$ cat config.mk
export PLATFORM = asap7
export DESIGN_NAME = calc_cmd_sequencer
export DESIGN_NICKNAME = d
export VERILOG_FILES = /design/src/rtl/calc_cmd_sequencer.sv
export SDC_FILE = /design/constraint.sdc
export NUM_CORES = 1
export LEC_CHECK = 0
export BUFFER_PORTS_ARGS = -buffer_cell BUFx2_ASAP7_75t_R
export CAP_MARGIN = 0
export CORE_ASPECT_RATIO = 0.9
export CORE_MARGIN = 1.2
export CORE_UTILIZATION = 38
export CORNER = BC
export CTS_BUF_LIST = BUFx8_ASAP7_75t_R
export DETAILED_ROUTE_END_ITERATION = 12
export HOLD_SLACK_MARGIN = 2.0
export PLACE_DENSITY = 0.67
export SETUP_SLACK_MARGIN = 30.0
export SYNTH_ARGS = -nofsm -noshare
export SYNTH_HDL_FRONTEND = slang
export SYNTH_SLANG_ARGS = --single-unit
$ cat constraint.sdc
# times in ps, capacitances in fF
create_clock -name clock -period 274 [get_ports clock]
set_input_delay 27.4 -clock clock [delete_from_list [all_inputs] [get_ports clock]]
set_output_delay 27.4 -clock clock [all_outputs]
set_load 0.5 [all_outputs]
$ cat src/rtl/calc_cmd_sequencer.sv
// Command sequencer between the keypad decoder and the calculator core.
// Buffers key codes in a small FIFO and issues them one at a time, following the
// core's status handshake; detects core errors and stalled handshakes.
module calc_cmd_sequencer #(
  parameter int unsigned DEPTH    = 4,
  parameter int unsigned TIMEOUT  = 64,
  parameter logic [3:0]  CMD_IDLE = 4'hD
) (
  input  logic                     clock,
  input  logic                     reset,
  input  logic                     key_valid,
  input  logic [3:0]               key_code,
  output logic                     key_ready,
  input  logic                     clear_err,
  input  logic [1:0]               status_in,
  output logic [3:0]               cmd_out,
  output logic                     cmd_valid,
  output logic                     calc_rst,
  output logic                     err,
  output logic                     err_timeout,
  output logic                     overflow,
  output logic [$clog2(DEPTH):0]   fifo_count
);

  localparam int unsigned PW = $clog2(DEPTH);
  localparam int unsigned CW = PW + 1;
  localparam int unsigned TW = $clog2(TIMEOUT);

  localparam logic [CW-1:0] CountFull = CW'(DEPTH);
  localparam logic [TW-1:0] TimerLast = TW'(TIMEOUT - 1);

  localparam logic [1:0] StatErr   = 2'b00;
  localparam logic [1:0] StatBusy  = 2'b01;
  localparam logic [1:0] StatReady = 2'b10;

  typedef enum logic [1:0] {StIdle, StWaitBusy, StWaitReady, StError} state_e;

  state_e          state_q, state_d;
  logic [3:0]      mem_q [DEPTH];
  logic [PW-1:0]   wr_ptr_q, rd_ptr_q;
  logic [CW-1:0]   count_q;
  logic [TW-1:0]   timer_q, timer_d, timer_inc;
  logic [3:0]      cmd_q, cmd_d;
  logic            cmd_valid_q, cmd_valid_d;
  logic            err_timeout_q, err_timeout_d;
  logic            calc_rst_q, calc_rst_d;
  logic            overflow_q, overflow_d;
  logic            push, pop, flush;

  assign key_ready  = (count_q < CountFull) && (state_q != StError);
  assign push       = key_valid && key_ready;
  assign overflow_d = key_valid && (count_q == CountFull) && (state_q != StError);
  // Flush only on the edge that enters ERROR; pushes are blocked while in it.
  assign flush      = (state_d == StError) && (state_q != StError);
  // Saturating increment so the timer can never wrap back to zero.
  assign timer_inc  = (timer_q == TimerLast) ? timer_q : timer_q + TW'(1);

  // Next-state, handshake and command register logic.
  always_comb begin
    state_d       = state_q;
    timer_d       = timer_q;
    cmd_d         = cmd_q;
    cmd_valid_d   = cmd_valid_q;
    err_timeout_d = err_timeout_q;
    calc_rst_d    = 1'b0;
    pop           = 1'b0;
    unique case (state_q)
      StIdle: begin
        cmd_d       = CMD_IDLE;
        cmd_valid_d = 1'b0;
        if (status_in == StatReady && count_q != '0) begin
          pop         = 1'b1;
          cmd_d       = mem_q[rd_ptr_q];
          cmd_valid_d = 1'b1;
          timer_d     = '0;
          state_d     = StWaitBusy;
        end else if (status_in == StatErr) begin
          state_d       = StError;
          err_timeout_d = 1'b0;
        end
      end
      StWaitBusy: begin
        timer_d = timer_inc;
        if (status_in == StatErr) begin
          state_d       = StError;
          err_timeout_d = 1'b0;
          cmd_d         = CMD_IDLE;
          cmd_valid_d   = 1'b0;
        end else if (status_in == StatBusy) begin
          state_d     = StWaitReady;
          cmd_d       = CMD_IDLE;
          cmd_valid_d = 1'b0;
          timer_d     = '0;
        end else if (timer_q == TimerLast) begin
          state_d       = StError;
          err_timeout_d = 1'b1;
          cmd_d         = CMD_IDLE;
          cmd_valid_d   = 1'b0;
        end
      end
      StWaitReady: begin
        timer_d = timer_inc;
        if (status_in == StatErr) begin
          state_d       = StError;
          err_timeout_d = 1'b0;
        end else if (timer_q == TimerLast) begin
          state_d       = StError;
          err_timeout_d = 1'b1;
        end else if (status_in == StatReady) begin
          state_d = StIdle;
        end
      end
      StError: begin
        cmd_d       = CMD_IDLE;
        cmd_valid_d = 1'b0;
        if (clear_err) begin
          calc_rst_d    = 1'b1;
          err_timeout_d = 1'b0;
          state_d       = StIdle;
        end
      end
      default: state_d = StIdle;
    endcase
  end

  // State machine and registered outputs.
  always_ff @(posedge clock) begin
    if (reset) begin
      state_q       <= StIdle;
      timer_q       <= '0;
      cmd_q         <= CMD_IDLE;
      cmd_valid_q   <= 1'b0;
      err_timeout_q <= 1'b0;
      calc_rst_q    <= 1'b0;
      overflow_q    <= 1'b0;
    end else begin
      state_q       <= state_d;
      timer_q       <= timer_d;
      cmd_q         <= cmd_d;
      cmd_valid_q   <= cmd_valid_d;
      err_timeout_q <= err_timeout_d;
      calc_rst_q    <= calc_rst_d;
      overflow_q    <= overflow_d;
    end
  end

  // FIFO pointers and occupancy.
  always_ff @(posedge clock) begin
    if (reset || flush) begin
      wr_ptr_q <= '0;
      rd_ptr_q <= '0;
      count_q  <= '0;
    end else begin
      if (push) wr_ptr_q <= wr_ptr_q + PW'(1);
      if (pop)  rd_ptr_q <= rd_ptr_q + PW'(1);
      count_q <= count_q + CW'(push) - CW'(pop);
    end
  end

  // FIFO storage; contents are don't-care until written.
  always_ff @(posedge clock) begin
    if (push) mem_q[wr_ptr_q] <= key_code;
  end

  assign cmd_out     = cmd_q;
  assign cmd_valid   = cmd_valid_q;
  assign calc_rst    = calc_rst_q;
  assign err         = (state_q == StError);
  assign err_timeout = err_timeout_q;
  assign overflow    = overflow_q;
  assign fifo_count  = count_q;

endmodule

==> metrics.txt, run 1 <==
# TYPE chip_impl_metric gauge
chip_impl_metric{name="route.final.wire_length",unit="um"} 478
chip_impl_metric{name="synth_seq_area_share",unit="%"} 40.9
chip_impl_metric{name="antenna_cells_inserted",unit=""} 0
chip_impl_metric{name="grt_pass1_vias",unit=""} 1766
chip_impl_info{name="timing_worst_setup_path_type",value="reg -> reg"} 1
chip_impl_metric{name="syn_inst",unit=""} 237
chip_impl_metric{name="critical_path_buf_inv_count",unit=""} 1
chip_impl_metric{name="first_pass_iters",unit=""} 4
chip_impl_metric{name="period_minus_slack",unit="ps"} 221
chip_impl_info{name="synth_top_cells_by_count",value="DFFHQNx1_ASAP7_75t_R, INVx1_ASAP7_75t_R, AO21x1_ASAP7_75t_R, NOR2x1_ASAP7_75t_R, NAND2x1_ASAP7_75t_R"} 1
chip_impl_info{name="r2r-start",value="state_q[1]"} 1
chip_impl_metric{name="design.portCount",unit=""} 23
chip_impl_metric{name="timing.setup.tns",unit="ps"} 0
chip_impl_metric{name="m2_usage",unit="%"} 12.2
chip_impl_metric{name="critPathRequiredTime",unit="ps"} 309
chip_impl_metric{name="hpwl",unit="um"} 350
chip_impl_info{name="synth.area.top_cells",value="DFFHQNx1_ASAP7_75t_R, AO21x1_ASAP7_75t_R, NOR2x1_ASAP7_75t_R"} 1
chip_impl_metric{name="synth_area_per_cell",unit="um^2"} 0.123
chip_impl_metric{name="worst_path_arrival_time",unit="ps"} 256
chip_impl_metric{name="grt_overflow",unit=""} 0
chip_impl_metric{name="clock_latency",unit="ps"} 37
chip_impl_info{name="setup_repair_after_global_routing_missed_its_margin",value="false"} 1
chip_impl_metric{name="cts_inserted_buffers",unit=""} 5
chip_impl_info{name="crit_path_leading_delay_family",value="flip-flops"} 1
chip_impl_metric{name="synthDistinctLibCells",unit=""} 28
chip_impl_metric{name="synthesis.yosys.warnings",unit=""} 1
chip_impl_metric{name="number_of_drc_markers_after_the_initial_detailed_route_iteration",unit=""} 55
chip_impl_info{name="synth_ff_type",value="DFFHQNx1_ASAP7_75t_R"} 1
chip_impl_metric{name="drive_above_1_share",unit="%"} 31.0
chip_impl_metric{name="gr-usage-all-layers",unit="%"} 5.01
chip_impl_metric{name="cellPowerDensity",unit="mW/mm^2"} 20500
chip_impl_info{name="reg2reg_to",value="fifo_count[2]"} 1
chip_impl_info{name="endpoint_of_the_worst_hold_timing_path",value="overflow"} 1
chip_impl_metric{name="drv_slew",unit=""} 0
chip_impl_metric{name="multi_input_area",unit="um^2"} 14.9
chip_impl_metric{name="cts.clk_slew.worst_paths",unit="ps"} 13
chip_impl_metric{name="avgRoutedWirePerCell",unit="um"} 1.50
chip_impl_metric{name="placement.io_buffers",unit=""} 22
chip_impl_metric{name="min_path_cells",unit=""} 2
chip_impl_info{name="cts.root.buffer_cell",value="BUFx8_ASAP7_75t_R"} 1
chip_impl_metric{name="ys_seq_elements",unit=""} 41
chip_impl_metric{name="timing.final.hold_violations",unit=""} 0
chip_impl_info{name="globalRoute.busiestLayer",value="M2"} 1
chip_impl_info{name="holdCritStartpoint",value="key_valid"} 1
chip_impl_metric{name="die_area",unit="um^2"} 125
chip_impl_metric{name="fill_cells",unit=""} 373
chip_impl_metric{name="max-slew-margin-rel",unit="%"} 68.2
chip_impl_metric{name="cts.sink_count",unit=""} 41
chip_impl_metric{name="grt_first_pass_wirelength",unit="um"} 802
chip_impl_metric{name="reg2reg_setup_slack",unit="ps"} 53
chip_impl_metric{name="core-area",unit="um^2"} 74.4
chip_impl_info{name="cpMaxStageDelayCell",value="DFFHQNx1_ASAP7_75t_R"} 1
chip_impl_metric{name="fin_crit_sh",unit="%"} 80.7
chip_impl_metric{name="htree_levels",unit=""} 2
chip_impl_metric{name="max-vdd-ir-drop",unit="mV"} 3.69
chip_impl_metric{name="post-cts-setup-buffers",unit=""} 0
chip_impl_metric{name="globalplace.congestion",unit=""} 0.544
chip_impl_metric{name="critical_path.max_stage_delay",unit="ps"} 56
chip_impl_info{name="outcome",value="completed"} 1
chip_impl_metric{name="maximum_clock_frequency",unit="MHz"} 4520
chip_impl_metric{name="syn-num-nets",unit=""} 248
chip_impl_metric{name="worst-slew-pin-transition",unit="ps"} 102
chip_impl_metric{name="synth.top_cell.area_share",unit="%"} 40.9
chip_impl_info{name="setup.worst_path.end_class",value="register"} 1
chip_impl_metric{name="finalClockSkew",unit="ps"} 2.76
chip_impl_metric{name="gr_layer_usage_m4",unit="%"} 1.70
chip_impl_info{name="path_cells",value="INVx1 > OR4x1 > XOR2x2 > OR2x2 > FAx1 > AO21x1 > OA211x2"} 1
chip_impl_metric{name="power_leakage",unit="nW"} 20.7
chip_impl_info{name="cts_tree",value="done"} 1
chip_impl_metric{name="sequential_cell_area",unit="um^2"} 12.0
chip_impl_metric{name="syn-cell-area",unit="um^2"} 29.3
chip_impl_metric{name="die_h",unit="um"} 10.7
chip_impl_info{name="setup.worst_path.start_class",value="register"} 1
chip_impl_metric{name="final_antenna_net_count",unit=""} 0
chip_impl_metric{name="critPathMaxFanout",unit=""} 8
chip_impl_metric{name="finalPower",unit="W"} 0.000677
chip_impl_metric{name="initial_utilization",unit="%"} 39.4
chip_impl_metric{name="route.detailed.drc",unit=""} 0
chip_impl_metric{name="final-setup-viol-count",unit=""} 0
chip_impl_metric{name="ctsLongestPathBuffers",unit=""} 2
chip_impl_metric{name="num_vias",unit=""} 1973
chip_impl_metric{name="global_route.usage.m3",unit="%"} 8.57
chip_impl_metric{name="r2r.worst_path.cells",unit=""} 7
chip_impl_metric{name="rows",unit=""} 30
chip_impl_metric{name="maxCapViolCount",unit=""} 0
chip_impl_info{name="netlist.top_cell.by_area",value="DFFHQNx1_ASAP7_75t_R"} 1
chip_impl_metric{name="grt_max_degree",unit=""} 17
chip_impl_metric{name="design.final.nets",unit=""} 268
chip_impl_metric{name="ys_async_sr_fraction",unit="%"} 0
chip_impl_metric{name="die-width",unit="um"} 11.6
chip_impl_metric{name="syn2layout_area_growth",unit="%"} 13.1
chip_impl_info{name="synth_most_common_cell",value="DFFHQNx1_ASAP7_75t_R"} 1
chip_impl_info{name="hp-class",value="in -> reg"} 1
chip_impl_metric{name="mean_number_of_vias_per_cell",unit=""} 6.20
==> stage by stage <==
stage	cell area, um^2	worst slack (ps)	instances	hold slack (ps)	util (%)
2_1_floorplan	29.3	49.8	237	26.9	-
5_1_grt	33.1	45.4	318	2.27	44.5
3_5_place_dp	31.8	48.6	309	40.4	42.8
4_1_cts	33.1	54.5	318	2.17	44.5
6_report	33.1	52.9	318	2.54	44.5
3_3_place_gp	31.8	53.0	309	40.8	42.8
==> routing by layer <==
metal | wire [um] | up-vias
M7 | 0 | -
M6 | 0 | 0
M5 | 18 | 0
M4 | 44 | 13
M3 | 203 | 95
M2 | 212 | 1043
M1 | - | 822
==> report_power, final <==
part / internal [W] / switching, W / leakage [nW]
clock network: 0.000103 / 0.0000831 / 1.03
logic: 0.0000904 / 0.0000704 / 13.2
registers: 0.000297 / 0.0000333 / 6.38
total: 0.000491 / 0.000187 / 20.7
==> cell type report <==
| cell class | instances | share of cell area, % |
|---|---|---|
| timing repair buffer | 25 | 5.59 |
| sequential | 41 | 36.1 |
| clock buffer | 6 | 3.17 |
| inverter | 33 | 4.36 |
| multi-input combinational | 151 | 45.0 |
| clock inverter | 2 | 0.485 |
| tap | 60 | 5.29 |
==> worst max path at each step <==
stage | cells past startpoint | from | endpoint
after floorplan | 9 | state_q[1] | fifo_count[2]
after global placement | 7 | state_q[1] | fifo_count[2]
after detailed placement | 7 | state_q[1] | fifo_count[2]
after CTS | 7 | state_q[1] | fifo_count[2]
after global routing | 7 | state_q[1] | fifo_count[2]
final | 7 | state_q[1] | fifo_count[2]
==> cell usage in the layout, fill, tap and decap left out, types with 2 or more instances in the layout <==
cell and n:
DFFHQNx1_ASAP7_75t_R 41, OR4x1_ASAP7_75t_R 4, XNOR2x2_ASAP7_75t_R 2, XOR2x2_ASAP7_75t_R 3
AO32x1_ASAP7_75t_R 2, AND3x1_ASAP7_75t_R 11, AO21x2_ASAP7_75t_R 2, INVx1_ASAP7_75t_R 33
AND2x2_ASAP7_75t_R 11, OA211x2_ASAP7_75t_R 14, OR3x2_ASAP7_75t_R 2, AOI21x1_ASAP7_75t_R 6
OAI21x1_ASAP7_75t_R 4, OR3x1_ASAP7_75t_R 5, AO21x1_ASAP7_75t_R 27, OA21x2_ASAP7_75t_R 8
OR2x2_ASAP7_75t_R 3, BUFx2_ASAP7_75t_R 23, BUFx3_ASAP7_75t_R 2, NOR2x1_ASAP7_75t_R 22
AND4x1_ASAP7_75t_R 2, NAND2x1_ASAP7_75t_R 18, BUFx8_ASAP7_75t_R 6
==> kinds of logic after synthesis <==
| logic type | share of synthesized area (%) |
|---|---|
| simple gates | 24.6 |
| flops | 40.9 |
| fa+ha+maj | 0.698 |
| compound gates | 22.9 |
| buf+inv | 8.27 |
| xor+xnor | 2.74 |
==> registers in the layout, indices dropped and copies added, names as in the netlist, named ones only <==
name	flops
wr_ptr_q	2
overflow	1
calc_rst	1
state_q	2
mem_q	16
fifo_count	3
cmd_out	4
err_timeout	1
cmd_valid	1
rd_ptr_q	2
timer_q	6
==> timing repair <==
action | in CTS | in global routing
resized for setup | 0 | 0
endpoints found under the hold margin | 1 | 0
hold buffers | 1 | 0
setup endpoints to repair | 0 | 0
No activity file was read; power rests on OpenSTA's default activity.
==> inputs of run 2 (changes only) <==
Settings changed: PLACE_DENSITY 0.67 to 0.69.
Clock period 274 ps to 180 ps, I/O delays scaled along.
==> run 2 against run 1 <==
Compared with the run above:
- the run now ends with setup timing unresolved
- sequential power up 56%
- largest cell class unchanged
- count of clock-buffer cells in the layout down 1
- clock power up 46%
- clock skew down 0.65 ps
- design area up 17%
- maximum frequency up 18%
- worst setup slack worse by 60 ps
- non-clock buffer count up 45
- hold slack better by 1.3 ps
- global-route usage up 0.48 points
- first-iteration DRC count down 11%
==> metrics.txt, run 2 (synthesis gave the netlist of run 1 again) <==
# TYPE chip_impl_metric gauge
chip_impl_metric{name="power_leakage",unit="nW"} 27.2
chip_impl_metric{name="finalClockSkew",unit="ps"} 2.11
chip_impl_metric{name="pre_cts_slack",unit="ps"} -15.6
chip_impl_info{name="path_cells",value="NAND2x1 > OR4x1 > XOR2x2 > OR2x2 > FAx1 > AO21x1 > OA211x2"} 1
chip_impl_metric{name="route.final.wire_length",unit="um"} 538
chip_impl_info{name="registers.top_by_ff_count",value="mem_q"} 1
chip_impl_metric{name="num_vias",unit=""} 2140
chip_impl_metric{name="cts.sink_count",unit=""} 41
chip_impl_metric{name="worst-slew-pin-transition",unit="ps"} 53.6
chip_impl_metric{name="first_pass_iters",unit=""} 3
chip_impl_metric{name="route.detailed.drc",unit=""} 0
chip_impl_metric{name="fin_crit_sh",unit="%"} 104
chip_impl_metric{name="hpwl",unit="um"} 390
chip_impl_metric{name="detailroute.wirelength.m3",unit="um"} 266
chip_impl_metric{name="largest_register_ffs",unit=""} 16
chip_impl_metric{name="globalplace.congestion",unit=""} 0.566
chip_impl_info{name="setup.worst_path.start_class",value="register"} 1
chip_impl_metric{name="dp_cells",unit=""} 338
chip_impl_metric{name="die_area",unit="um^2"} 125
chip_impl_metric{name="antenna_cells_inserted",unit=""} 0
chip_impl_metric{name="maximum_clock_frequency",unit="MHz"} 5330
chip_impl_metric{name="grt_first_pass_wirelength",unit="um"} 884
chip_impl_info{name="top_signal_layer_used",value="M5"} 1
chip_impl_metric{name="design.portCount",unit=""} 23
chip_impl_metric{name="maxCapViolCount",unit=""} 0
chip_impl_metric{name="critical_path.max_stage_delay",unit="ps"} 44
chip_impl_metric{name="worst_path_arrival_time",unit="ps"} 224
chip_impl_metric{name="place_area",unit="um^2"} 34.9
chip_impl_metric{name="gr-usage-all-layers",unit="%"} 5.49
chip_impl_info{name="setup.worst_path.end_class",value="register"} 1
chip_impl_metric{name="placement.io_buffers",unit=""} 22
chip_impl_metric{name="grt_max_degree",unit=""} 17
chip_impl_metric{name="max-vdd-ir-drop",unit="mV"} 6.87
chip_impl_metric{name="clock_latency",unit="ps"} 37
chip_impl_metric{name="avgRoutedWirePerCell",unit="um"} 1.48
chip_impl_metric{name="cts.clk_slew.worst_paths",unit="ps"} 13
chip_impl_info{name="cts.root.buffer_cell",value="BUFx8_ASAP7_75t_R"} 1
chip_impl_info{name="crit_path_leading_delay_family",value="simple AND/OR/NAND/NOR gates"} 1
chip_impl_metric{name="drv_slew",unit=""} 0
chip_impl_metric{name="critical_path_buf_inv_count",unit=""} 0
chip_impl_metric{name="final_antenna_net_count",unit=""} 0
chip_impl_metric{name="layout.cell_area.non_filler",unit="um^2"} 38.6
chip_impl_metric{name="final-setup-viol-count",unit=""} 1
chip_impl_metric{name="die-width",unit="um"} 11.6
chip_impl_metric{name="drive_above_1_share",unit="%"} 48.2
chip_impl_metric{name="grt_pass1_vias",unit=""} 2022
chip_impl_metric{name="core-area",unit="um^2"} 74.4
chip_impl_metric{name="htree_levels",unit=""} 2
chip_impl_info{name="cts_tree",value="done"} 1
chip_impl_metric{name="period_minus_slack",unit="ps"} 188
chip_impl_metric{name="instances_no_fill",unit=""} 363
chip_impl_metric{name="cts_inserted_buffers",unit=""} 5
chip_impl_info{name="layout_common_cells",value="DFFHQNx1_ASAP7_75t_R, BUFx3_ASAP7_75t_R, INVx1_ASAP7_75t_R"} 1
chip_impl_info{name="failed_checks",value="setup timing"} 1
chip_impl_metric{name="syn2layout_area_growth",unit="%"} 31.8
chip_impl_metric{name="design.final.nets",unit=""} 313
chip_impl_metric{name="critPathMaxFanout",unit=""} 3
chip_impl_info{name="outcome",value="finished, violations left"} 1
chip_impl_metric{name="final_core_utilization",unit="%"} 51.9
chip_impl_metric{name="number_of_drc_markers_after_the_initial_detailed_route_iteration",unit=""} 49
chip_impl_metric{name="timing.final.hold_violations",unit=""} 0
chip_impl_metric{name="grt_overflow",unit=""} 0
chip_impl_metric{name="route.m4.wl",unit="um"} 29
chip_impl_info{name="layout.cells.most_common",value="DFFHQNx1_ASAP7_75t_R"} 1
chip_impl_metric{name="routedLengthm2",unit="um"} 225
chip_impl_info{name="cpMaxStageDelayCell",value="DFFHQNx1_ASAP7_75t_R"} 1
chip_impl_metric{name="die_h",unit="um"} 10.7
chip_impl_info{name="setup_repair_after_global_routing_missed_its_margin",value="true"} 1
chip_impl_info{name="timing_worst_setup_path_type",value="reg -> reg"} 1
chip_impl_metric{name="mean_number_of_vias_per_cell",unit=""} 5.90
chip_impl_metric{name="initial_utilization",unit="%"} 39.4
chip_impl_metric{name="ctsLongestPathBuffers",unit=""} 2
chip_impl_metric{name="rows",unit=""} 30
chip_impl_info{name="hp-class",value="in -> reg"} 1
chip_impl_metric{name="critPathRequiredTime",unit="ps"} 216
chip_impl_metric{name="max-slew-margin-rel",unit="%"} 83.3
chip_impl_metric{name="worst_slack",unit="ps"} -7.55
chip_impl_metric{name="cellPowerDensity",unit="mW/mm^2"} 28600
## run 2: final cells by class
| type | count | area (um^2) |
|---|---|---|
| flip-flops and latches | 41 | 12.0 |
| fillers | 378 | 35.8 |
| repair buffers | 70 | 6.11 |
| clock buffers | 5 | 0.875 |
| clock inverters | 3 | 0.262 |
| well taps | 60 | 1.75 |
| inverters | 33 | 1.50 |
| multi-input cells | 151 | 16.1 |
## run 2: power by group
part | switching [W] | leakage [nW] | total [W] | internal, W
registers | 0.0000613 | 6.38 | 0.000514 | 0.000452
logic | 0.000128 | 19.9 | 0.000318 | 0.000190
clock network | 0.000134 | 0.957 | 0.000271 | 0.000137
total | 0.000323 | 27.2 | 0.00110 | 0.000779
## run 2: timing repair
| item | CTS | global route |
|---|---|---|
| pin swaps | 4 | 9 |
| setup buffers | 7 | 3 |
| endpoints found under the hold margin | 18 | 0 |
| gates resized for setup | 8 | 13 |
| setup endpoints to repair | 40 | 40 |
| hold buffers | 6 | 0 |
| gates cloned | 1 | 0 |
## run 2: routing by layer
metal	global-route usage (%)	vias to the layer above
M5	1.87	0
M1	-	912
M3	10.9	65
M4	1.41	16
M7	0	-
M6	0	0
M2	12.5	1147
## run 2: path summary, 6_finish.rpt
check / endpoint / from / cells after the start / slack, ps
max: fifo_count[2] / state_q[0] / 7 / -8
max reg2reg: fifo_count[2] / state_q[0] / 7 / -8
min reg2reg: register / rd_ptr_q[1] / 2 / 48
min: calc_rst / clear_err / 3 / 4
## run 2: metrics by stage
step                TNS [ps]  hold WS, ps  total power [W]
floorplan               -102         17.5         0.000742
global placement       -26.4         31.3         0.000789
detailed placement     -29.1         31.3         0.000791
CTS                    -7.75         3.61          0.00107
global route           -20.0         4.13          0.00113
finish                 -7.55         3.82          0.00110
## run 2: worst reg2reg max path, delay by kind of cell (launching register included)
family / cells / stage delay (ps)
flip-flops: 1 / 44
adder cells (fa/ha/maj): 1 / 15
AO/OA/AOI/OAI: 2 / 44
AND/OR/NAND/NOR: 3 / 58
XOR/XNOR: 1 / 27
==> inputs of run 3 (changes only) <==
--- a/config.mk
+++ b/config.mk
@@ -8,9 +8,10 @@
 export BUFFER_PORTS_ARGS = -buffer_cell BUFx2_ASAP7_75t_R
 export CAP_MARGIN = 0
-export CORE_ASPECT_RATIO = 0.9
+export CORE_ASPECT_RATIO = 1.2
 export CORE_MARGIN = 1.2
 export CORE_UTILIZATION = 38
 export CORNER = BC
 export CTS_BUF_LIST = BUFx8_ASAP7_75t_R
+export CTS_CLUSTER_SIZE = 14
 export DETAILED_ROUTE_END_ITERATION = 12
 export HOLD_SLACK_MARGIN = 2.0
==> constraint.sdc (replaced) <==
# times in ps, capacitances in fF
create_clock -name clock -period 180 [get_ports clock]
set_input_delay 36 -clock clock [delete_from_list [all_inputs] [get_ports clock]]
set_output_delay 36 -clock clock [all_outputs]
set_load 0.5 [all_outputs]
==> run 3 against run 2 <==
Compared with the run above:
- the run still ends with setup timing unresolved
- critical path depth is 1 higher
- count of clock-buffer cells in the layout stayed put
- critical endpoint unchanged
- largest power group unchanged
- largest cell class unchanged
- via count rose by 1.1%
- power grew 3.1%
==> metrics.txt, run 3 (synthesis gave the netlist of run 1 again) <==
# TYPE chip_impl_metric gauge
chip_impl_metric{name="power_leakage",unit="nW"} 29.8
chip_impl_metric{name="fin_crit_sh",unit="%"} 105
chip_impl_metric{name="routedLengthm2",unit="um"} 190
chip_impl_metric{name="ctsLongestPathBuffers",unit=""} 2
chip_impl_metric{name="die-width",unit="um"} 10.4
chip_impl_metric{name="globalplace.congestion",unit=""} 0.508
chip_impl_metric{name="htree_levels",unit=""} 2
chip_impl_metric{name="drive_above_1_share",unit="%"} 51.0
chip_impl_metric{name="mean_number_of_vias_per_cell",unit=""} 5.75
chip_impl_metric{name="number_of_drc_markers_after_the_initial_detailed_route_iteration",unit=""} 74
chip_impl_metric{name="design.portCount",unit=""} 23
chip_impl_metric{name="cts.sink_count",unit=""} 41
chip_impl_info{name="layout_common_cells",value="DFFHQNx1_ASAP7_75t_R, BUFx3_ASAP7_75t_R, INVx1_ASAP7_75t_R"} 1
chip_impl_info{name="setup.worst_path.end_class",value="register"} 1
chip_impl_metric{name="worst_path_arrival_time",unit="ps"} 225
chip_impl_info{name="timing_worst_setup_path_type",value="reg -> reg"} 1
chip_impl_metric{name="route.detailed.drc",unit=""} 0
chip_impl_metric{name="worst-slew-pin-transition",unit="ps"} 43.6
chip_impl_metric{name="hpwl",unit="um"} 385
chip_impl_metric{name="final-setup-viol-count",unit=""} 6
chip_impl_info{name="failed_checks",value="setup timing"} 1
chip_impl_info{name="crit_path_leading_delay_family",value="compound AO/OA/AOI/OAI gates"} 1
chip_impl_metric{name="rows",unit=""} 35
chip_impl_metric{name="maxCapViolCount",unit=""} 0
chip_impl_metric{name="critical_path_buf_inv_count",unit=""} 1
chip_impl_metric{name="detailroute.wirelength.m3",unit="um"} 299
chip_impl_info{name="registers.top_by_ff_count",value="mem_q"} 1
chip_impl_metric{name="avgRoutedWirePerCell",unit="um"} 1.42
chip_impl_metric{name="grt_overflow",unit=""} 0
chip_impl_metric{name="timing.final.hold_violations",unit=""} 0
chip_impl_metric{name="route.final.wire_length",unit="um"} 535
chip_impl_metric{name="placement.io_buffers",unit=""} 22
chip_impl_metric{name="dp_cells",unit=""} 348
chip_impl_info{name="setup_repair_after_global_routing_missed_its_margin",value="true"} 1
chip_impl_metric{name="cts.clk_slew.worst_paths",unit="ps"} 13
chip_impl_metric{name="design.final.nets",unit=""} 316
chip_impl_metric{name="grt_first_pass_wirelength",unit="um"} 906
chip_impl_info{name="cts.root.buffer_cell",value="BUFx8_ASAP7_75t_R"} 1
chip_impl_metric{name="die_area",unit="um^2"} 125
chip_impl_metric{name="hold_slack",unit="ps"} 9.23
chip_impl_metric{name="route.m4.wl",unit="um"} 23
chip_impl_metric{name="worst_slack",unit="ps"} -9.01
chip_impl_metric{name="antenna_cells_inserted",unit=""} 0
chip_impl_metric{name="critPathMaxFanout",unit=""} 2
chip_impl_metric{name="instances_no_fill",unit=""} 376
chip_impl_metric{name="core-area",unit="um^2"} 75.0
chip_impl_info{name="outcome",value="finished, violations left"} 1
chip_impl_info{name="top_signal_layer_used",value="M5"} 1
chip_impl_metric{name="cts_inserted_buffers",unit=""} 5
chip_impl_metric{name="critPathRequiredTime",unit="ps"} 216
chip_impl_metric{name="final_antenna_net_count",unit=""} 0
chip_impl_info{name="cts_tree",value="done"} 1
chip_impl_metric{name="initial_utilization",unit="%"} 39.0
chip_impl_metric{name="max-slew-margin-rel",unit="%"} 86.4
chip_impl_metric{name="die_h",unit="um"} 12.0
chip_impl_metric{name="syn2layout_area_growth",unit="%"} 38.1
chip_impl_metric{name="maximum_clock_frequency",unit="MHz"} 5290
chip_impl_metric{name="cellPowerDensity",unit="mW/mm^2"} 28100
chip_impl_metric{name="hold_buffers",unit=""} 0
chip_impl_metric{name="grt_max_degree",unit=""} 17
chip_impl_info{name="cpMaxStageDelayCell",value="DFFHQNx1_ASAP7_75t_R"} 1
chip_impl_metric{name="clock_latency",unit="ps"} 38
chip_impl_metric{name="first_pass_iters",unit=""} 4
chip_impl_metric{name="period_minus_slack",unit="ps"} 189
chip_impl_metric{name="grt_pass1_vias",unit=""} 2096
chip_impl_info{name="hp-class",value="in -> reg"} 1
chip_impl_info{name="setup.worst_path.start_class",value="register"} 1
chip_impl_metric{name="critical_path.max_stage_delay",unit="ps"} 39
chip_impl_metric{name="largest_register_ffs",unit=""} 16
chip_impl_metric{name="num_vias",unit=""} 2163
chip_impl_metric{name="drv_slew",unit=""} 0
chip_impl_metric{name="max-vdd-ir-drop",unit="mV"} 6.89
chip_impl_metric{name="finalClockSkew",unit="ps"} 2.55
chip_impl_metric{name="gr-usage-all-layers",unit="%"} 5.40
chip_impl_info{name="path_cells",value="BUFx3 > OA21x2 > AND2x4 > XOR2x2 > OR2x2 > FAx1 > AO21x1 > OA211x2"} 1
## run 3: changes by cell type in the layout (fill, tap and decap cells not counted), moves of 3 or more
cell | before | now
BUFx2_ASAP7_75t_R | 29 | 19
BUFx3_ASAP7_75t_R | 34 | 40
BUFx6f_ASAP7_75t_R | 7 | 13
INVx1_ASAP7_75t_R | 31 | 27
NAND2x1_ASAP7_75t_R | 15 | 11
NAND2x2_ASAP7_75t_R | 3 | 7
AND2x2_ASAP7_75t_R | 10 | 7
AND2x4_ASAP7_75t_R | 1 | 4
## run 3: path summary, 6_finish.rpt
kind         depth (start not counted)     startpoint  slack (ps)            end
max                                  8  fifo_count[2]          -9  fifo_count[2]
min                                  2      clear_err           9       calc_rst
max reg2reg                          8  fifo_count[2]          -9  fifo_count[2]
min reg2reg                          2    rd_ptr_q[1]          46       register
## run 3: what timing repair did
action	CTS	global route
setup buffers	9	10
gates cloned	1	0
pin swaps	31	20
gates resized for setup	33	18
setup endpoints to repair	44	44
## run 3: metrics by stage
stage | worst slack, ps | instance area (um^2) | setup TNS, ps | total power, W | util (%)
2_1_floorplan | -31.9 | 29.7 | -103 | 0.000742 | -
3_3_place_gp | -18.5 | 35.2 | -55.3 | 0.000787 | 46.9
3_5_place_dp | -22.0 | 35.2 | -64.8 | 0.000791 | 46.9
4_1_cts | -8.89 | 38.8 | -21.5 | 0.00110 | 51.7
5_1_grt | -13.2 | 40.4 | -81.5 | 0.00117 | 53.9
6_report | -9.01 | 40.4 | -23.9 | 0.00114 | 53.9
## run 3: layout make-up
type | instances | area, um^2
Clock buffer | 5 | 0.875
Inverter | 33 | 1.63
Timing Repair Buffer | 73 | 7.04
Multi-Input combinational cell | 151 | 16.6
Clock inverter | 3 | 0.262
Fill cell | 399 | 34.6
Tap cell | 70 | 2.04
Sequential cell | 41 | 12.0
## run 3: power by group
group	switching, W	internal [W]
combinational	0.000136	0.000215
clock	0.000134	0.000137
sequential	0.0000614	0.000452
total	0.000332	0.000805
## run 3: per-layer routing
| metal | vias to the layer above | track usage, % |
|---|---|---|
| M7 | - | 0 |
| M3 | 74 | 12.4 |
| M4 | 28 | 1.21 |
| M6 | 0 | 0 |
| M2 | 1143 | 10.1 |
| M5 | 0 | 2.20 |
| M1 | 918 | - |
## run 3: worst reg2reg max path, stage by stage (launching register included)
cell                  delay, ps
DFFHQNx1_ASAP7_75t_R         39
BUFx3_ASAP7_75t_R            16
OA21x2_ASAP7_75t_R           18
AND2x4_ASAP7_75t_R           15
XOR2x2_ASAP7_75t_R           26
OR2x2_ASAP7_75t_R            17
FAx1_ASAP7_75t_R             15
AO21x1_ASAP7_75t_R           18
OA211x2_ASAP7_75t_R          25
